The PDK used here is ASAP7 with modified .lib files: the timing, capacitance and power values were changed, while the .lef, .gds and wire RC files are unchanged. All results below are for the modified .lib, and differ from what the original PDK gives.

### src/rtl/regfile_wr.sv
// rtl/regfile_wr.sv - write side of the 32x32 register file
// Capture stage holds one write-back for forwarding; commit stage writes it into storage.
module regfile_wr #(
    parameter int WIDTH      = 32,
    parameter int DEPTH_LOG2 = 5,
    localparam int DEPTH     = 1 << DEPTH_LOG2
) (
    input  logic                   clk,
    input  logic                   rst_n,
    input  logic                   wr_en,
    input  logic [DEPTH_LOG2-1:0]  wr_addr,
    input  logic [WIDTH-1:0]       wr_data,
    output logic                   pend_valid,
    output logic [DEPTH_LOG2-1:0]  pend_addr,
    output logic [WIDTH-1:0]       pend_data,
    output logic [DEPTH-1:0]       wr_onehot,
    output logic [DEPTH*WIDTH-1:0] regs_flat,
    output logic [15:0]            wr_count
);

    localparam logic [DEPTH-1:0] ONE = DEPTH'(1);

    logic                  pend_valid_q, pend_valid_d;
    logic [DEPTH_LOG2-1:0] pend_addr_q, pend_addr_d;
    logic [WIDTH-1:0]      pend_data_q, pend_data_d;
    logic [DEPTH-1:0]      onehot_q, onehot_d;
    logic [15:0]           count_q, count_d;
    logic                  capture;

    always_comb begin
        capture      = wr_en && (wr_addr != '0);
        pend_valid_d = capture;
        pend_addr_d  = pend_addr_q;
        pend_data_d  = pend_data_q;
        onehot_d     = '0;
        if (capture) begin
            pend_addr_d = wr_addr;
            pend_data_d = wr_data;
            onehot_d    = ONE << wr_addr;
        end
        // A nonzero one-hot is exactly "a pending entry commits this edge"
        count_d = (|onehot_q) ? count_q + 16'd1 : count_q;
    end

    always_ff @(posedge clk or negedge rst_n) begin
        if (!rst_n) begin
            pend_valid_q <= 1'b0;
            pend_addr_q  <= '0;
            pend_data_q  <= '0;
            onehot_q     <= '0;
            count_q      <= '0;
        end else begin
            pend_valid_q <= pend_valid_d;
            pend_addr_q  <= pend_addr_d;
            pend_data_q  <= pend_data_d;
            onehot_q     <= onehot_d;
            count_q      <= count_d;
        end
    end

    // Register 0 has no storage and is hard-wired to zero.
    assign regs_flat[0 +: WIDTH] = '0;

    for (genvar k = 1; k < DEPTH; k++) begin : g_reg
        logic [WIDTH-1:0] reg_q;

        always_ff @(posedge clk or negedge rst_n) begin
            if (!rst_n) begin
                reg_q <= '0;
            end else if (onehot_q[k]) begin
                reg_q <= pend_data_q;
            end
        end

        assign regs_flat[k*WIDTH +: WIDTH] = reg_q;
    end

    assign pend_valid = pend_valid_q;
    assign pend_addr  = pend_addr_q;
    assign pend_data  = pend_data_q;
    assign wr_onehot  = onehot_q;
    assign wr_count   = count_q;

endmodule

### config.mk
export PLATFORM = asap7
export DESIGN_NAME = regfile_wr
export DESIGN_NICKNAME = d
export VERILOG_FILES = /design/src/rtl/regfile_wr.sv
export SDC_FILE = /design/constraint.sdc
export NUM_CORES = 1
export LEC_CHECK = 0
export ABC_AREA = 1
export ABC_CLOCK_PERIOD_IN_PS = 423
export BUFFER_PORTS_ARGS = -buffer_cell BUFx2_ASAP7_75t_R
export CAP_MARGIN = 25
export CORE_AREA = 1 1 38.6 38.8
export CORNER = TC
export CTS_CLUSTER_DIAMETER = 20
export DETAILED_ROUTE_END_ITERATION = 10
export DIE_AREA = 0 0 39.6 39.8
export PLACE_DENSITY = 0.73
export SLEW_MARGIN = 30
export SYNTH_ARGS = -nofsm -noshare
export SYNTH_HDL_FRONTEND = slang
export SYNTH_SLANG_ARGS = --single-unit
export TC_NLDM_LIB_FILES = /design/modified/asap7sc7p5t_AO_RVT_TT_nldm_211120.lib /design/modified/asap7sc7p5t_INVBUF_RVT_TT_nldm_220122.lib /design/modified/asap7sc7p5t_OA_RVT_TT_nldm_211120.lib /design/modified/asap7sc7p5t_SIMPLE_RVT_TT_nldm_211120.lib /design/modified/asap7sc7p5t_SEQ_RVT_TT_nldm_220123.lib
### constraint.sdc
# times in ps, capacitances in fF
create_clock -name clk -period 423 [get_ports clk]
set_input_delay 63.45 -clock clk [delete_from_list [all_inputs] [get_ports clk]]
set_output_delay 63.45 -clock clk [all_outputs]
set_load 2 [all_outputs]
### asap7_excerpts/config.mk
# Excerpt of asap7/config.mk
# A value set with ?= is a default, which the design's own settings replace.
export DONT_USE_CELLS          = *x1p*_ASAP7* *xp*_ASAP7*
export DONT_USE_CELLS          += SDF* ICG*
export PLACE_DENSITY ?= 0.60
export MIN_ROUTING_LAYER       ?= M2
export MIN_CLK_ROUTING_LAYER   ?= M4
export MAX_ROUTING_LAYER       ?= M7
### asap7_excerpts/tech.lef
# Excerpt of asap7/lef/asap7_tech_1x_201209.lef
LAYER M2
  TYPE ROUTING ;
  DIRECTION HORIZONTAL ;
  WIDTH 0.018 ;
  PITCH 0.045 0.036 ;
END M2
LAYER M3
  TYPE ROUTING ;
  DIRECTION VERTICAL ;
  PITCH 0.036 ;
  WIDTH 0.018 ;
END M3
LAYER M4
  TYPE ROUTING ;
  DIRECTION HORIZONTAL ;
  PITCH 0.048 ;
  WIDTH 0.024 ;
END M4
LAYER M5
  TYPE ROUTING ;
  DIRECTION VERTICAL ;
  PITCH 0.048 ;
  WIDTH 0.024 ;
END M5
LAYER M6
  TYPE ROUTING ;
  DIRECTION HORIZONTAL ;
  PITCH 0.064 ;
  WIDTH 0.032 ;
END M6
LAYER M7
  TYPE ROUTING ;
  DIRECTION VERTICAL ;
  PITCH 0.064 ;
  WIDTH 0.032 ;
  TYPE ROUTING ;
  DIRECTION VERTICAL ;
END M7
# Excerpt of asap7/lef/asap7sc7p5t_28_R_1x_220121a.lef
SITE asap7sc7p5t
  CLASS CORE ;
  SIZE 0.054 BY 0.270 ;
END asap7sc7p5t
### asap7_excerpts/setRC.tcl
# Excerpt of asap7/setRC.tcl
# kohm/um and fF/um, for estimates until the routed wires are extracted.
set_layer_rc -layer M2 -resistance 4.62311E-02 -capacitance 1.84542E-01
set_layer_rc -layer M3 -resistance 3.63251E-02 -capacitance 1.53955E-01
set_layer_rc -layer M4 -resistance 2.03083E-02 -capacitance 1.89434E-01
set_layer_rc -layer M5 -resistance 1.93005E-02 -capacitance 1.71593E-01
set_layer_rc -layer M6 -resistance 1.18619E-02 -capacitance 1.76146E-01
set_layer_rc -layer M7 -resistance 1.25311E-02 -capacitance 1.47030E-01
set_wire_rc -signal -resistance 3.23151E-02 -capacitance 1.73323E-01
set_wire_rc -clock -resistance 5.13971E-02 -capacitance 1.44549E-01
### asap7_excerpts/modified/cells.lib
/* modified .lib (not the original values) */
/* Excerpt of the modified library that the flow read. It holds, for a selection of cell families,
   the type with the most instances after synthesis (run 1). Some cells of the worst setup path
   after layout (run 1) are included. Some of that path's arcs have their delay table, with only the
   index points near the path's slews and loads. Further tables are examples, with their first few
   index points only. All files have the units and conditions of the first. Everything else is left
   out. */
/* /design/modified/asap7sc7p5t_AO_RVT_TT_nldm_211120.lib (modified) */
library (asap7sc7p5t_AO_RVT_TT_nldm_211120) {
  delay_model : table_lookup;
  capacitive_load_unit (1,ff);
  leakage_power_unit : "1pW";
  time_unit : "1ps";
  voltage_unit : "1V";
  input_threshold_pct_fall : 50;
  input_threshold_pct_rise : 50;
  nom_voltage : 0.7;
  output_threshold_pct_fall : 50;
  output_threshold_pct_rise : 50;
  slew_lower_threshold_pct_fall : 10;
  slew_lower_threshold_pct_rise : 10;
  slew_upper_threshold_pct_fall : 90;
  slew_upper_threshold_pct_rise : 90;
  lu_table_template (delay_template_7x7_x1) {
    variable_1 : input_net_transition;
    variable_2 : total_output_net_capacitance;
  }
  power_lut_template (power_template_7x7_x1) {
    variable_1 : input_transition_time;
    variable_2 : total_output_net_capacitance;
  }
  cell (AO21x1_ASAP7_75t_R) {
    area : 0.08748;
    leakage_power () {
      value : 95.8531;
    }
    pin (Y) {
      direction : output;
      function : "(A1 * A2) + (B)";
      max_capacitance : 46.08;
      timing () {
        related_pin : "A1";
        timing_sense : positive_unate;
        timing_type : combinational;
        cell_rise (delay_template_7x7_x1) {
          index_1 ("5, 10, 20");
          index_2 ("0.72, 1.44");
          values ( \
            "15.9871, 19.1249", \
            "17.0494, 20.1857", \
            "19.0007, 22.1403" \
          );
        }
      }
      internal_power () {
        related_pin : "B";
        when : "(!A1 * !A2)";
        rise_power (power_template_7x7_x1) {
          index_1 ("5, 10");
          index_2 ("0.72, 1.44");
          values ( \
            "0.0879326, 0.0914596", \
            "0.0843134, 0.0876412" \
          );
        }
      }
    }
    pin (A1) {
      direction : input;
      capacitance : 0.639429;
      rise_capacitance : 0.639429;
      fall_capacitance : 0.629601;
    }
    pin (A2) {
      direction : input;
      capacitance : 0.655523;
      rise_capacitance : 0.655523;
      fall_capacitance : 0.655051;
    }
    pin (B) {
      direction : input;
      capacitance : 0.656348;
      rise_capacitance : 0.649186;
      fall_capacitance : 0.656348;
    }
  }
}
/* /design/modified/asap7sc7p5t_INVBUF_RVT_TT_nldm_220122.lib (modified) */
library (asap7sc7p5t_INVBUF_RVT_TT_nldm_211120) {
  lu_table_template (delay_template_7x7_x1) {
    variable_1 : input_net_transition;
    variable_2 : total_output_net_capacitance;
  }
  cell (BUFx24_ASAP7_75t_R) {
    area : 0.4374;
    pin (Y) {
      direction : output;
      function : "A";
      max_capacitance : 1474.56;
      timing () {
        related_pin : "A";
        timing_sense : positive_unate;
        timing_type : combinational;
        cell_fall (delay_template_7x7_x1) {
          index_1 ("40, 80");
          index_2 ("46.08, 92.16");
          values ( \
            "38.7325, 46.3734", \
            "48.725, 56.4607" \
          );
        }
      }
    }
    pin (A) {
      direction : input;
      capacitance : 2.37376;
      rise_capacitance : 2.37328;
      fall_capacitance : 2.37376;
    }
  }
  cell (BUFx2_ASAP7_75t_R) {
    area : 0.0729;
    leakage_power () {
      value : 102.319;
    }
    pin (Y) {
      direction : output;
      function : "A";
      max_capacitance : 92.16;
      timing () {
        related_pin : "A";
        timing_sense : positive_unate;
        timing_type : combinational;
        cell_rise (delay_template_7x7_x1) {
          index_1 ("10, 20, 40");
          index_2 ("1.44, 2.88");
          values ( \
            "16.0975, 18.8898", \
            "18.8765, 21.6878", \
            "23.4847, 26.384" \
          );
        }
      }
    }
    pin (A) {
      direction : input;
      capacitance : 0.539622;
      rise_capacitance : 0.539622;
      fall_capacitance : 0.539572;
    }
  }
  cell (BUFx6f_ASAP7_75t_R) {
    area : 0.1458;
    pin (Y) {
      direction : output;
      function : "A";
      max_capacitance : 184.32;
      timing () {
        related_pin : "A";
        timing_sense : positive_unate;
        timing_type : combinational;
        cell_fall (delay_template_7x7_x1) {
          index_1 ("20, 40");
          index_2 ("23.04, 46.08");
          values ( \
            "28.8594, 39.7441", \
            "34.2223, 45.0927" \
          );
        }
      }
    }
    pin (A) {
      direction : input;
      capacitance : 1.2149;
      rise_capacitance : 1.21371;
      fall_capacitance : 1.2149;
    }
  }
  cell (INVx1_ASAP7_75t_R) {
    area : 0.04374;
    leakage_power () {
      value : 32.23;
    }
    pin (Y) {
      direction : output;
      function : "!A";
      max_capacitance : 46.08;
      timing () {
        related_pin : "A";
        timing_sense : negative_unate;
        timing_type : combinational;
        cell_rise (delay_template_7x7_x1) {
          index_1 ("40, 80, 160, 320");
          index_2 ("0.72, 1.44");
          values ( \
            "18.0434, 23.8034", \
            "24.2464, 32.3418", \
            "32.85, 44.0504", \
            "44.6685, 59.849" \
          );
        }
      }
    }
    pin (A) {
      direction : input;
      capacitance : 0.68812;
      rise_capacitance : 0.68812;
      fall_capacitance : 0.687808;
    }
  }
}
/* /design/modified/asap7sc7p5t_OA_RVT_TT_nldm_211120.lib (modified) */
library (asap7sc7p5t_OA_RVT_TT_nldm_211120) {
  lu_table_template (delay_template_7x7_x1) {
    variable_1 : input_net_transition;
    variable_2 : total_output_net_capacitance;
  }
  cell (OAI21x1_ASAP7_75t_R) {
    area : 0.11664;
    leakage_power () {
      value : 63.0383;
    }
    pin (Y) {
      direction : output;
      function : "(!A1 * !A2) + (!B)";
      max_capacitance : 46.08;
      timing () {
        related_pin : "A1";
        timing_sense : negative_unate;
        timing_type : combinational;
        cell_rise (delay_template_7x7_x1) {
          index_1 ("5, 10, 20");
          index_2 ("0.72, 1.44");
          values ( \
            "10.4349, 13.3132", \
            "11.9671, 14.8743", \
            "15.1452, 18.2032" \
          );
        }
      }
    }
    pin (A1) {
      direction : input;
      capacitance : 1.35713;
      rise_capacitance : 1.35713;
      fall_capacitance : 1.3384;
    }
    pin (A2) {
      direction : input;
      capacitance : 1.16205;
      rise_capacitance : 1.16205;
      fall_capacitance : 1.16195;
    }
    pin (B) {
      direction : input;
      capacitance : 1.52584;
      rise_capacitance : 1.52323;
      fall_capacitance : 1.52584;
    }
  }
}
/* /design/modified/asap7sc7p5t_SIMPLE_RVT_TT_nldm_211120.lib (modified) */
library (asap7sc7p5t_SIMPLE_RVT_TT_nldm_211120) {
  lu_table_template (delay_template_7x7_x1) {
    variable_1 : input_net_transition;
    variable_2 : total_output_net_capacitance;
  }
  power_lut_template (power_template_7x7_x1) {
    variable_1 : input_transition_time;
    variable_2 : total_output_net_capacitance;
  }
  cell (AND5x1_ASAP7_75t_R) {
    area : 0.11664;
    leakage_power () {
      value : 58.404;
    }
    pin (Y) {
      direction : output;
      function : "(A * B * C * D * E)";
      max_capacitance : 368.64;
      timing () {
        related_pin : "A";
        timing_sense : positive_unate;
        timing_type : combinational;
        cell_rise (delay_template_7x7_x1) {
          index_1 ("5, 10");
          index_2 ("5.76, 11.52");
          values ( \
            "45.1525, 64.4489", \
            "46.0626, 65.3475" \
          );
        }
      }
    }
    pin (A) {
      direction : input;
      capacitance : 0.530918;
      rise_capacitance : 0.528949;
      fall_capacitance : 0.530918;
    }
    pin (B) {
      direction : input;
      capacitance : 0.481692;
      rise_capacitance : 0.481692;
      fall_capacitance : 0.470689;
    }
    pin (C) {
      direction : input;
      capacitance : 0.480736;
      rise_capacitance : 0.480736;
      fall_capacitance : 0.468533;
    }
    pin (D) {
      direction : input;
      capacitance : 0.482218;
      rise_capacitance : 0.482218;
      fall_capacitance : 0.468925;
    }
    pin (E) {
      direction : input;
      capacitance : 0.520175;
      rise_capacitance : 0.520175;
      fall_capacitance : 0.505848;
    }
  }
  cell (NAND2x1_ASAP7_75t_R) {
    area : 0.08748;
    leakage_power () {
      value : 44.7054;
    }
    pin (Y) {
      direction : output;
      function : "(!A) + (!B)";
      max_capacitance : 46.08;
      timing () {
        related_pin : "A";
        timing_sense : negative_unate;
        timing_type : combinational;
        cell_rise (delay_template_7x7_x1) {
          index_1 ("5, 10, 20");
          index_2 ("0.72, 1.44, 2.88");
          values ( \
            "10.9997, 14.1418, 20.2702", \
            "12.818, 16.0632, 22.1712", \
            "16.6957, 19.8798, 26.0634" \
          );
        }
      }
    }
    pin (A) {
      direction : input;
      capacitance : 1.00008;
      rise_capacitance : 1.00008;
      fall_capacitance : 0.963511;
    }
    pin (B) {
      direction : input;
      capacitance : 1.00023;
      rise_capacitance : 0.998731;
      fall_capacitance : 1.00023;
    }
  }
  cell (NOR2x1_ASAP7_75t_R) {
    area : 0.08748;
    leakage_power () {
      value : 44.3139;
    }
    pin (Y) {
      direction : output;
      function : "(!A * !B)";
      max_capacitance : 46.08;
      timing () {
        related_pin : "A";
        timing_sense : negative_unate;
        timing_type : combinational;
        cell_rise (delay_template_7x7_x1) {
          index_1 ("5, 10");
          index_2 ("0.72, 1.44");
          values ( \
            "8.83134, 11.501", \
            "10.2621, 12.9529" \
          );
        }
      }
      internal_power () {
        related_pin : "B";
        rise_power (power_template_7x7_x1) {
          index_1 ("5, 10");
          index_2 ("0.72, 1.44");
          values ( \
            "0.230362, 0.234877", \
            "0.223058, 0.230005" \
          );
        }
      }
    }
    pin (A) {
      direction : input;
      capacitance : 1.14155;
      rise_capacitance : 1.09867;
      fall_capacitance : 1.14155;
    }
    pin (B) {
      direction : input;
      capacitance : 1.15959;
      rise_capacitance : 1.15959;
      fall_capacitance : 1.15677;
    }
  }
  cell (TIEHIx1_ASAP7_75t_R) {
    area : 0.04374;
    leakage_power () {
      value : 0.517331;
    }
    pin (H) {
      direction : output;
      function : "1";
    }
  }
  cell (XOR2x2_ASAP7_75t_R) {
    area : 0.16038;
    leakage_power () {
      value : 95.718;
    }
    pin (Y) {
      direction : output;
      function : "(A * !B) + (!A * B)";
      max_capacitance : 92.16;
      timing () {
        related_pin : "A";
        timing_sense : positive_unate;
        timing_type : combinational;
        when : "!B";
        cell_rise (delay_template_7x7_x1) {
          index_1 ("5, 10, 20");
          index_2 ("1.44, 2.88, 5.76");
          values ( \
            "28.6687, 33.5308, 41.8636", \
            "30.17, 35.0287, 43.3614", \
            "32.9537, 37.7898, 46.0934" \
          );
        }
      }
    }
    pin (A) {
      direction : input;
      capacitance : 0.884004;
      rise_capacitance : 0.805581;
      fall_capacitance : 0.884004;
    }
    pin (B) {
      direction : input;
      capacitance : 0.93315;
      rise_capacitance : 0.93315;
      fall_capacitance : 0.925764;
    }
  }
}
/* /design/modified/asap7sc7p5t_SEQ_RVT_TT_nldm_220123.lib (modified) */
library (asap7sc7p5t_SEQ_RVT_TT_nldm_220123) {
  lu_table_template (delay_template_7x7) {
    variable_1 : input_net_transition;
    variable_2 : total_output_net_capacitance;
  }
  power_lut_template (passive_power_template_7x1) {
    variable_1 : input_transition_time;
  }
  cell (DFFASRHQNx1_ASAP7_75t_R) {
    area : 0.37908;
    leakage_power () {
      value : 207.76;
    }
    pin (QN) {
      direction : output;
      function : "IQN";
      max_capacitance : 46.08;
      timing () {
        related_pin : "CLK";
        timing_sense : non_unate;
        timing_type : rising_edge;
        cell_fall (delay_template_7x7) {
          index_1 ("10, 20");
          index_2 ("0.72, 1.44, 2.88");
          values ( \
            "41.6014, 46.0906, 53.088", \
            "44.1866, 48.677, 55.6758" \
          );
        }
      }
    }
    pin (CLK) {
      direction : input;
      capacitance : 0.578624;
      rise_capacitance : 0.578624;
      fall_capacitance : 0.57637;
      internal_power () {
        when : "(!D * !RESETN * !SETN * !QN)";
        rise_power (passive_power_template_7x1) {
          index_1 ("5, 10");
          values ( \
            "0.218951, 0.216569" \
          );
        }
      }
    }
    pin (D) {
      direction : input;
      capacitance : 0.702099;
      rise_capacitance : 0.702099;
      fall_capacitance : 0.698444;
    }
    pin (RESETN) {
      direction : input;
      capacitance : 0.924737;
      rise_capacitance : 0.924737;
      fall_capacitance : 0.921655;
    }
    pin (SETN) {
      direction : input;
      capacitance : 1.34931;
      rise_capacitance : 1.34655;
      fall_capacitance : 1.34931;
    }
    ff (IQN,IQNN) {
      clear : "!SETN";
      clocked_on : "CLK";
      next_state : "!D";
      preset : "!RESETN";
    }
  }
}
# results with the modified .lib
==> Cells and area after synthesis (run 1), for the excerpt's cell types <==
{ "synth_cells_by_type": {"columns": ["cell_type", "n", "area_um2"], "rows": [
  ["INVx1", 1079, 47.195],
  ["DFFASRHQNx1", 1077, 408.269],
  ["NOR2x1", 1029, 90.017],
  ["AO21x1", 1003, 87.742],
  ["BUFx2", 368, 26.827],
  ["NAND2x1", 50, 4.374],
  ["AND5x1", 24, 2.799],
  ["OAI21x1", 7, 0.816],
  ["XOR2x2", 5, 0.802],
  ["BUFx6f", 3, 0.437],
  ["TIEHIx1", 1, 0.044],
  ["other types (13)", 143, 16.957],
  ["total", 4789, 686.281]
]} }

==> Cell delays on the worst setup path of the routed design (run 1) <==
Extracted parasitics: loads include the wires, and delays are computed at the effective capacitance, not at the whole load.
{ "layout_launch": {"path_type": "register to output", "launch_clock_arrival_ps": 91.4} }
{ "layout_path_arcs": {"columns": ["cell_type", "arc", "edges", "wire_delay_in_ps", "input_transition_ps", "fanout", "load_fF", "cell_delay_ps", "out_arrival_ps"], "rows": [
  ["DFFASRHQNx1", "CLK->QN", "rise->fall", 0.0, 15.6, 2, 2.51, 52.7, 144.1],
  ["BUFx6f", "A->Y", "fall->fall", 0.2, 27.8, 19, 23.27, 24.2, 168.5],
  ["BUFx24", "A->Y", "fall->fall", 14.1, 51.6, 47, 52.75, 35.0, 217.6],
  ["INVx1", "A->Y", "fall->rise", 24.1, 82.6, 1, 0.56, 22.7, 264.4],
  ["BUFx2", "A->Y", "rise->rise", 0.0, 25.9, 1, 2.39, 22.0, 286.4]
]} }
{ "layout_capture": {"arrival_time_ps": 286.7, "t_required_ps": 359.5, "slack_ps": 72.9} }

# results with the modified .lib
==> results of run 1 <==
[flip-flops by register name, indices dropped and copies added, names as in the netlist]
register	flops
wr_count	16
pend_data	32
g.reg_q	992
pend_addr	5
wr_onehot	31
pend_valid	1
[power groups by stage]
stage	Clock, mW	Combinational (mW)	Sequential, mW
floorplan	0	1.68	2.90
global placement	0	2.91	2.96
detailed placement	0	2.93	2.97
CTS	2.83	2.96	2.93
global route	2.91	3.09	2.95
finish	2.83	2.97	2.93
[path summary, 6_finish.rpt]
| path | start | end | slack (ps) | depth (start not counted) |
|---|---|---|---|---|
| min in group asynchronous | rst_n | g_reg[7].reg_q[11] | 24 | 4 |
| max reg2reg | wr_onehot[26] | wr_count[5] | 123 | 7 |
| min | wr_addr[1] | wr_onehot[11] | 8 | 2 |
| min reg2reg | g_reg[15].reg_q[31] | g_reg[15].reg_q[31] | 60 | 2 |
| max | wr_onehot[20] | wr_onehot[20] | 73 | 4 |
| max in group asynchronous | rst_n | pend_data[20] | 218 | 6 |
[area by class of cell]
| type | count | area share |
|---|---|---|
| clock buffers | 90 | 0.02840 |
| clock inverters | 19 | 0.002622 |
| inverters | 1083 | 0.05576 |
| multi-input cells | 2227 | 0.2351 |
| flip-flops and latches | 1077 | 0.4800 |
| well taps | 348 | 0.01193 |
| tie cells | 1110 | 0.05708 |
| repair buffers | 1327 | 0.1291 |
[per-stage QoR]
stage / worst slack (ps) / util / std cells
floorplan: 197.7 / - / 5897
global placement: 95.91 / 0.5751 / 7081
detailed placement: 89.47 / 0.5758 / 7083
CTS: 70.63 / 0.5981 / 7262
global route: 57.19 / 0.6039 / 7281
finish: 72.90 / 0.6039 / 7281
[critical path: stages, from the launching register on]
cell	delay (ps)
DFFASRHQNx1	53
BUFx6f	24
BUFx24	35
INVx1	23
BUFx2	22
[per-layer routing]
layer	vias to the layer above	track usage	routed length (µm)
M1	17162	-	-
M2	28080	0.3469	5963
M3	5450	0.2724	8823
M4	709	0.09566	4747
M5	10	0.02459	626
M6	0	0	7
M7	-	0	0
[cells in the mapped netlist]
library cell,number,share of area
AND2x2,11,0.0014
AND2x4,1,0.00021
AND3x1,10,0.0013
AND3x4,1,0.00030
AND4x1,6,0.00089
AND5x1,24,0.0041
AO21x1,1003,0.13
AOI21x1,39,0.0066
BUFx12f,4,0.0015
BUFx2,368,0.039
BUFx3,25,0.0032
BUFx6f,3,0.00064
DFFASRHQNx1,1077,0.59
INVx1,1079,0.069
INVx2,4,0.00034
NAND2x1,50,0.0064
NAND3x1,7,0.0016
NOR2x1,1029,0.13
NOR2x2,33,0.0070
OAI21x1,7,0.0012
TIEHIx1,1,0.000064
TIELOx1,1,0.000064
XNOR2x2,1,0.00023
XOR2x2,5,0.0012
[cells by family (layout without fill, tap and decap cells)]
| group | count (synthesis) | count (layout) | share of synthesized area |
|---|---|---|---|
| DFF | 1077 | 1077 | 0.5949 |
| other | 2 | 1110 | 0.0001275 |
| buffers and inverters | 1483 | 2519 | 0.1136 |
| AOI/OAI and AO/OA | 1049 | 1049 | 0.1357 |
| xor gates and xnor gates | 6 | 6 | 0.001402 |
| and+or+nand+nor | 1172 | 1172 | 0.1543 |
==> results by group, run 1 <==
Placed design
  • Placement Cell Area: 811.0 µm²
  • Dpl hpwl: 14630 µm
  • Port Buffers: 1116
  • Gpl congestion: 0.5989

Clock network
  • Total CTS buffers: 60
  • Clock-pin slew on the worst setup and hold paths: 20 ps
  • CTS Buffer Depth: 3
  • Post-cts resize count: 0
  • Sink Count: 1077
  • Worst-Skew Late Latency: 99 ps
  • Clock root cell: BUFx8
  • CTS Hold Bufs: 70
  • # Post-CTS Setup Buffers: 0
  • CTS tree: done
  • H-tree Lvls: 2

Critical path
  • Worst Path Arrival: 287 ps
  • Crit path max fanout: 47
  • Worst Path Required: 360 ps
  • WS Path Type: reg2out
  • CP Capture Type: output port
  • Crit start category: flip-flop

Detailed routing
  • Routed len/inst: 2.770 µm
  • DRT iter0 DRCs: 1584
  • Number of vias in the routed layout: 51411
  • DR DRC count: 0
  • Final ANT Viol Nets: 0
  • Vias/cell: 7.061
  • WL final: 20170 µm
  • Pre-antenna DRT Iters: 6

STA
  • Fmax: 2.856 GHz
  • Clock Skew: 14.44 ps
  • Hold Vio Cnt, Final: 0
  • Worst slew pin tran: 240.0 ps
  • # setup viols final: 0
  • Hold Slack: 7.627 ps
  • Unrepaired setup endpoints after global routing: false
  • Fin Setup TNS: 0 ps
  • Rel. slew slack: 0.2501
  • Max-slew violations: 0
  • Period utilization: 0.8277
  • Period minus WS final: 350.1 ps

Pwr
  • Clock power share: 0.324
  • Switching share of power: 0.3745
  • Pwr per Cell Area: 10260 mW/mm²
  • Internal power: 5.459 mW
  • Psw: 3.269 mW
  • Combinational Power Share: 0.341
  • Register share of total power: 0.335
  • Design Power: 8.728 mW
  • Max rail drop VDD: 7381 µV
  • Leakage power: 413.2 nW

Cells and area
  • Finished Cell Area: 850.6 µm²
  • Area delta synth->final: 23.95%
  • Fill count: 7264
  • Commonest non-fill, non-tap cells in the layout: BUFx2 (1185), INVx1 (1079), DFFASRHQNx1 (1077), TIEHIx1 (1077), NOR2x1 (1029)
  • Multi-input logic area: 200.0 µm²
  • ANT cells: 0
  • Most common cell after layout, fill and taps aside: BUFx2
  • Nets@finish: 6926
  • Share of cells above drive strength 1: 0.2152
  • Register Area: 408.3 µm²

Synthesis
  • Sequential share of the synthesized area: 0.5949
  • Synthesized area: 686.3 µm²
  • Synth unique cells: 24
  • Synth Instances: 4789
  • Ys Warns: 1
  • Synth Register Bits: 1077
  • Syn_area_per_cell: 0.1433 µm²

Die
  • Horiz. Die Dim: 39.60 µm
  • DIE AREA: 0.001576 mm²
  • Num ports: 1150
  • Die Height: 39.80 µm
  • Core Area: 0.001409 mm²
  • # rows: 139
  • Initial Util: 0.4872

Hold path
  • Min-delay worst type: in2reg

Global routing
  • Largest net degree at the start of global routing: 74
  • Tot GR Track Use: 0.1481
  • First-pass GRT wire length: 28190 µm
  • Global route overflow: 0
  • Number of global-route vias before repair: 42620

Status
  • Outcome: finished clean

Run
  • Max-cap violations: 0
Note: power is estimated with default switching activity, not from simulation.
==> run 2: changes to the inputs <==
- ABC_AREA: 1 -> 0
- ABC_CLOCK_PERIOD_IN_PS: 423 -> 350
- clock period: 423 -> 350 ps (I/O delays scaled with it)
# results with the modified .lib
==> run 2 against run 1 <==
Net effect:
- the run now ends with slew limit, setup timing unresolved
- first-iteration DRC count down 13%
- flip-flop and latch count unchanged
- via count down 1.6%
==> results by group, run 2 <==
Detailed routing
  • Pre-antenna DRT Iters: 4 (was 6)
  • M2 Routed Length: 6522 µm (was 5963 µm)
  • DRT iter0 DRCs: 1379 (was 1584)
  • M4 wire len: 3911 µm (was 4747 µm)
  • Vias/cell: 7.014 (was 7.061)
  • Final ANT Viol Nets: 0 (unchanged)
  • M3 WL: 9546 µm (was 8823 µm)
  • Routed len/inst: 2.868 µm (was 2.770 µm)
  • WL final: 20690 µm (was 20170 µm)
  • Number of vias in the routed layout: 50600 (was 51411)
  • DR DRC count: 0 (unchanged)

Critical path
  • R2R Path End: wr_count[15] (was wr_count[5])
  • Worst Path Required: 298 ps (was 360 ps)
  • Crit path max fanout: 49 (was 47)
  • WS Path Type: reg2out (unchanged)
  • Worst R2R Start: wr_count[2] (was wr_onehot[26])
  • Reg-to-reg setup timing slack: 11 ps (was 123 ps)
  • Worst Path Arrival: 300 ps (was 287 ps)
  • CP Capture Type: output port (unchanged)
  • R2R cell count: 5 (was 7)
  • Crit start category: flip-flop (unchanged)

Cells and area
  • Share of cells above drive strength 1: 0.3664 (was 0.2152)
  • Nets@finish: 6861 (was 6926)
  • Commonest non-fill, non-tap cells in the layout: BUFx2 (1210), DFFASRHQNx1 (1077), TIEHIx1 (1077) (was BUFx2 (1185), INVx1 (1079), DFFASRHQNx1 (1077), TIEHIx1 (1077), NOR2x1 (1029))
  • Register Area: 408.3 µm² (unchanged)
  • Finished Layout Cells: 7214 (was 7281)
  • Fill count: 7217 (was 7264)
  • Largest register FFs: 992 (unchanged)
  • Top reg by flops: g.reg_q (unchanged)
  • Area delta synth->final: 24.13% (was 23.95%)
  • Post-layout util: 0.6044 (was 0.6039)
  • Most common cell after layout, fill and taps aside: BUFx2 (unchanged)
  • ANT cells: 0 (unchanged)
  • Multi-input logic area: 203.9 µm² (was 200.0 µm²)

Synthesis
  • Post-synth top area share: 0.5953 (was 0.5949)
  • Syn_area_per_cell: 0.1469 µm² (was 0.1433 µm²)
  • Synth cell count leaders: INVx1 (1082), DFFASRHQNx1 (1077), NAND2x1 (993), OA21x2 (993), BUFx2 (360) (was INVx1 (1079), DFFASRHQNx1 (1077), NOR2x1 (1029))
  • Compound-Gate Fraction of Synth Area: 0.1533 (was 0.1357)
  • Synth Register Bits: 1077 (unchanged)
  • Largest cells by area after synthesis: DFFASRHQNx1 (60%), OA21x2 (15%), NAND2x1 (13%) (was DFFASRHQNx1 (59%), NOR2x1 (13%), AO21x1 (13%))
  • Synth unique cells: 20 (was 24)
  • Ys Warns: 1 (unchanged)
  • Synth Instances: 4670 (was 4789)
  • Sequential share of the synthesized area: 0.5953 (was 0.5949)
  • Main combinational cell family by area after synthesis: compound AO/OA/AOI/OAI gates (was simple AND/OR/NAND/NOR gates)
  • Simple-gate share of the synthesized area: 0.1412 (was 0.1543)
  • Most common flop cell mapped by yosys: DFFASRHQNx1 (unchanged)
  • Adder-cell area share of the yosys netlist: 0 (unchanged)
  • Yosys top cell by area: DFFASRHQNx1 (unchanged)
  • Most frequent cell after synthesis: INVx1 (unchanged)
  • Post-synthesis xor/xnor area fraction: 0.002870 (was 0.001402)
  • Synthesized area: 685.9 µm² (was 686.3 µm²)
  • Ys async rst share: 1.000 (unchanged)

Clock network
  • H-tree Lvls: 2 (unchanged)
  • Worst-Skew Late Latency: 99 ps (about the same)
  • Total CTS buffers: 59 (was 60)
  • Clock-pin slew on the worst setup and hold paths: 28 ps (was 20 ps)
  • Clock root cell: BUFx8 (unchanged)
  • CTS Buffer Depth: 3 (unchanged)
  • CTS tree: done (unchanged)
  • Sink Count: 1077 (unchanged)

Pwr
  • Pwr per Cell Area: 14460 mW/mm² (was 10260 mW/mm²)
  • Max rail drop VDD: 8313 µV (was 7381 µV)
  • Leakage power: 351.0 nW (was 413.2 nW)

Status
  • Failing checks: slew limit, setup timing
  • Outcome: finished, violations left (was finished clean)

Die
  • Num ports: 1150 (unchanged)
  • Die Height: 39.80 µm (unchanged)
  • Initial Util: 0.4870 (was 0.4872)
  • Core Area: 0.001409 mm² (unchanged)
  • Horiz. Die Dim: 39.60 µm (unchanged)
  • # rows: 139 (unchanged)
  • DIE AREA: 0.001576 mm² (unchanged)

Hold path
  • Min-delay worst type: in2reg (unchanged)
  • Hold Path End: pend_data[16] (was wr_onehot[11])
  • Hold path depth: 4 (was 2)
  • Hold Crit Start: wr_data[16] (was wr_addr[1])

STA
  • Fmax: 2.834 GHz
  • # setup viols final: 1 (was 0)
  • Worst slew pin tran: 334.5 ps (was 240.0 ps)
  • Period minus WS final: 352.9 ps
  • Rel. slew slack: -0.04541 (was 0.2501)
  • Max-slew violations: 28 (was 0)
  • Hold Vio Cnt, Final: 0 (unchanged)
  • Clock Skew: 15.94 ps (was 14.44 ps)
  • Period utilization: 1.008
  • Setup WS post-layout: -2.870 ps (was 72.90 ps)

Global routing
  • Tot GR Track Use: 0.1511 (was 0.1481)
  • Global route overflow: 0 (unchanged)
  • Largest net degree at the start of global routing: 117 (was 74)
  • First-pass GRT wire length: 28800 µm (was 28190 µm)
  • Number of global-route vias before repair: 42878 (was 42620)

Placed design
  • Dpl hpwl: 14780 µm (was 14630 µm)
  • Gpl congestion: 0.6066 (was 0.5989)
  • DP Cell Count: 7002 (was 7083)
  • Port Buffers: 1116 (unchanged)

Run
  • Max-cap violations: 0 (unchanged)
==> run 2: cell count changes after synthesis, sizes merged, moves of 6 or more <==
cell / change
AND2: +11
AND4: +7
AND5: -20
AO21: -966
AOI21: -38
BUF: -40
NAND2: +943
NAND3: -7
NOR2: -1024
OA21: +993
OR3: +12
OR4: +6
XNOR2: +11
==> run 2: per-stage QoR <==
step           hold slack (ps)  total power [mW]  setup slack (ps)  area (µm²)    TNS, ps
3_3_place_gp             57.15             8.884             21.43       814.4          0
6_report                 2.419             12.31            -2.870       851.4     -2.870
2_1_floorplan            36.21             7.098             22.75       734.3          0
5_1_grt                 0.8343             12.64         -0.007688       851.4  -0.007688
4_1_cts                 0.2826             12.30             4.741       847.1          0
3_5_place_dp             57.89             8.919             18.50       814.4          0
==> run 2: kinds of logic (layout without fill, tap and decap cells) <==
group | after synthesis | after routing
AO/OA/AOI/OAI | 1035 | 1035
XOR/XNOR | 12 | 12
buffers and inverters | 1442 | 2530
flip-flops | 1077 | 1077
other | 2 | 1110
AND/OR/NAND/NOR | 1102 | 1102
==> run 2: area by class of cell <==
class                           count  share of cell area
Clock inverter                     18            0.002346
Tie cell                         1110             0.05703
Clock buffer                       88             0.02788
Tap cell                          348             0.01192
Inverter                         1082             0.05639
Sequential cell                  1077              0.4796
Timing Repair Buffer             1342              0.1253
Multi-Input combinational cell   2149              0.2396
==> run 2: worst max-delay path by stage <==
| stage | from | to | slack (ps) | depth (start not counted) |
|---|---|---|---|---|
| 2_1_floorplan | wr_count[1] | wr_count[15] | 23 | 5 |
| 3_3_place_gp | wr_count[2] | wr_count[15] | 21 | 5 |
| 3_5_place_dp | wr_count[2] | wr_count[15] | 18 | 5 |
| 4_1_cts | wr_onehot[28] | wr_onehot[28] | 5 | 3 |
| 5_1_grt | wr_onehot[10] | wr_onehot[10] | -0.008 | 4 |
| 6_report | wr_onehot[10] | wr_onehot[10] | -3 | 4 |
==> run 2: power breakdown <==
part           switching, mW  internal, mW  total [mW]
combinational           2.25          2.37        4.63
clock                   1.50          1.88        3.39
sequential             0.723          3.58        4.30
total                   4.48          7.83        12.3
==> run 2: routing by layer <==
layer / vias to the layer above / track usage / part of all wire
M4: 719 / 0.07330 / 0.19
M6: 0 / 0 / 0.00024
M2: 28132 / 0.3582 / 0.32
M3: 4835 / 0.2916 / 0.46
M1: 16908 / - / -
M5: 6 / 0.02731 / 0.034
M7: - / 0 / 0
==> run 2: timing repair <==
action	4_1_cts	5_1_grt
hold endpoints to repair	107	1
resized for setup	1	23
setup endpoints to repair	1	11
hold buffers	95	1
setup buffers	0	1
cloned	0	2
==> run 2: critical path: stages, from the launching register on <==
cell and delay, ps:
DFFASRHQNx1 51, BUFx6f 24, BUFx24 31, INVx2 24
BUFx2 23
==> run 3: changes to the inputs <==
- CORE_AREA: 1 1 38.6 38.8 -> default
- CORE_UTILIZATION: default -> 45
- DIE_AREA: 0 0 39.6 39.8 -> default
- PLACE_DENSITY: 0.73 -> 0.69
# results with the modified .lib
==> run 3 against run 2 <==
Net effect:
- the flow still finishes with violations (slew limit, setup timing)
- clock power hardly changed
- via count increased by 1.6%
- cell area up 0.51%
- total power up 0.12%
- flip-flop and latch count is the same
- clock skew fell by 4.2 ps
- count of clock-buffer cells in the layout grew 7
- utilization fell by 4.0 points
- worst setup slack got worse by 57 ps
- routed wire length up 2.6%
- critical endpoint is now wr_onehot[17]
==> results by group, run 3 (synthesis gave the netlist of run 2 again) <==
Detailed routing
  • M3 WL: 9941 µm (was 9546 µm)
  • WL final: 21240 µm (was 20690 µm)
  • Final ANT Viol Nets: 0 (unchanged)
  • Number of vias in the routed layout: 51401 (was 50600)
  • Routed len/inst: 2.930 µm (was 2.868 µm)
  • Vias/cell: 7.091 (was 7.014)
  • M2 Routed Length: 7079 µm (was 6522 µm)
  • Pre-antenna DRT Iters: 4 (unchanged)
  • DRT iter0 DRCs: 1300 (was 1379)
  • Top sig layer: M5 (was M6)
  • M4 wire len: 3573 µm (was 3911 µm)
  • DR DRC count: 0 (unchanged)

Critical path
  • WS Path Type: reg2out (unchanged)
  • Crit path max fanout: 65 (was 49)
  • Worst R2R Start: wr_count[2] (unchanged)
  • Worst Path Required: 298 ps (about the same)
  • Worst Path Arrival: 357 ps (was 300 ps)
  • Crit start category: flip-flop (unchanged)
  • CP Capture Type: output port (unchanged)
  • Critical Path Start: wr_onehot[17] (was wr_onehot[10])

Clock network
  • Total CTS buffers: 61 (was 59)
  • Worst-Skew Late Latency: 97 ps (was 99 ps)
  • Clock root cell: BUFx8 (unchanged)
  • Clock-pin slew on the worst setup and hold paths: 17 ps (was 28 ps)
  • CTS tree: done (unchanged)
  • CTS Buffer Depth: 3 (unchanged)
  • Sink Count: 1077 (unchanged)
  • H-tree Lvls: 2 (unchanged)
  • # Post-CTS Setup Buffers: 0 (unchanged)

Cells and area
  • Fill count: 7880 (was 7217)
  • ANT cells: 0 (unchanged)
  • Finished Cell Area: 855.7 µm² (was 851.4 µm²)
  • Top reg by flops: g.reg_q (unchanged)
  • Area delta synth->final: 24.76% (was 24.13%)
  • Post-layout util: 0.5645 (was 0.6044)
  • Commonest non-fill, non-tap cells in the layout: BUFx2 (1215), DFFASRHQNx1 (1077), TIEHIx1 (1077) (was BUFx2 (1210), DFFASRHQNx1 (1077), TIEHIx1 (1077))
  • Largest register FFs: 992 (unchanged)
  • Share of cells above drive strength 1: 0.3690 (was 0.3664)
  • Most common cell after layout, fill and taps aside: BUFx2 (unchanged)
  • Nets@finish: 6877 (was 6861)

STA
  • Fmax: 2.440 GHz (was 2.834 GHz)
  • Hold Vio Cnt, Final: 0 (unchanged)
  • Period minus WS final: 409.8 ps (was 352.9 ps)
  • Hold Slack: 9.659 ps (was 2.419 ps)
  • Rel. slew slack: -0.2777 (was -0.04541)
  • Period utilization: 1.171 (was 1.008)
  • Max-slew violations: 36 (was 28)
  • Unrepaired setup endpoints after global routing: true
  • Worst slew pin tran: 408.9 ps (was 334.5 ps)
  • Clock Skew: 11.73 ps (was 15.94 ps)
  • # setup viols final: 1 (unchanged)
  • Setup WS post-layout: -59.81 ps (was -2.870 ps)

Placed design
  • Pre-CTS WS: 16.47 ps (was 18.50 ps)
  • Dpl hpwl: 14980 µm (was 14780 µm)
  • Gpl congestion: 0.5840 (was 0.6066)
  • Placement Cell Area: 814.5 µm² (was 814.4 µm²)
  • Port Buffers: 1116 (unchanged)

Global routing
  • Number of global-route vias before repair: 43187 (was 42878)
  • First-pass GRT wire length: 29320 µm (was 28800 µm)
  • Global route overflow: 0 (unchanged)
  • Tot GR Track Use: 0.1436 (was 0.1511)
  • Largest net degree at the start of global routing: 113 (was 117)

Pwr
  • Max rail drop VDD: 6939 µV (was 8313 µV)
  • Pwr per Cell Area: 14410 mW/mm² (was 14460 mW/mm²)
  • Leakage power: 357.3 nW (was 351.0 nW)

Die
  • Core Area: 0.001516 mm² (was 0.001409 mm²)
  • Horiz. Die Dim: 41.04 µm (was 39.60 µm)
  • # rows: 144 (was 139)
  • Initial Util: 0.4525 (was 0.4870)
  • Die Height: 41.04 µm (was 39.80 µm)
  • DIE AREA: 0.001684 mm² (was 0.001576 mm²)
  • Num ports: 1150 (unchanged)

Hold path
  • Min-delay worst type: in2async (was in2reg)

Status
  • Outcome: finished, violations left (unchanged)
  • Failing checks: slew limit, setup timing (unchanged)

Run
  • Max-cap violations: 0 (unchanged)
[run 3: area by class of cell]
cell class / instances / area (µm²) / share of cell area
Clock buffer: 95 / 23.75 / 0.02776
Multi-Input combinational cell: 2149 / 203.9 / 0.2383
Inverter: 1082 / 48.08 / 0.05619
Tie cell: 1110 / 48.55 / 0.05674
Tap cell: 361 / 10.53 / 0.01230
Timing Repair Buffer: 1356 / 109.5 / 0.1280
Sequential cell: 1077 / 408.3 / 0.4771
Clock inverter: 19 / 3.062 / 0.003578
[run 3: path summary, 6_finish.rpt]
| path | to | slack (ps) | depth (start not counted) |
|---|---|---|---|
| max | wr_onehot[17] | -60 | 3 |
| max reg2reg | wr_count[15] | 15 | 5 |
| min in group clk | pend_data[22] | 10 | 4 |
| min reg2reg | g_reg[19].reg_q[22] | 60 | 2 |
| max in group asynchronous | g_reg[16].reg_q[1] | 187 | 4 |
| min | g_reg[3].reg_q[19] | 10 | 3 |
[run 3: layer usage]
metal,GRT usage,vias up
M4,0.06344,725
M7,0,-
M3,0.2810,4913
M6,0,0
M1,-,16945
M2,0.3391,28818
M5,0.02668,0
[run 3: critical path: stages, from the launching register on]
cell	delay, ps
DFFASRHQNx1	50
BUFx6f	25
INVx3	34
BUFx2	26
[run 3: what timing repair did]
item                       in CTS  in global routing
cloned                          0                  8
gates resized for setup         4                 22
setup endpoints to repair       2                 14
hold buffers                  101                  0
hold endpoints to repair      100                  0
[run 3: metrics by stage]
step	std cells	power, mW	TNS, ps
global route	7249	12.65	-50.88
floorplan	5778	7.098	0
detailed placement	7017	8.922	0
finish	7249	12.33	-59.81
global placement	7017	8.894	0
CTS	7232	12.32	0
[run 3: report_power, final]
part | switching [mW] | leakage [nW] | internal [mW] | total [mW]
combinational | 2.26 | 193 | 2.38 | 4.64
sequential | 0.720 | 135 | 3.58 | 4.30
clock | 1.52 | 28.8 | 1.87 | 3.39
total | 4.50 | 357 | 7.83 | 12.3
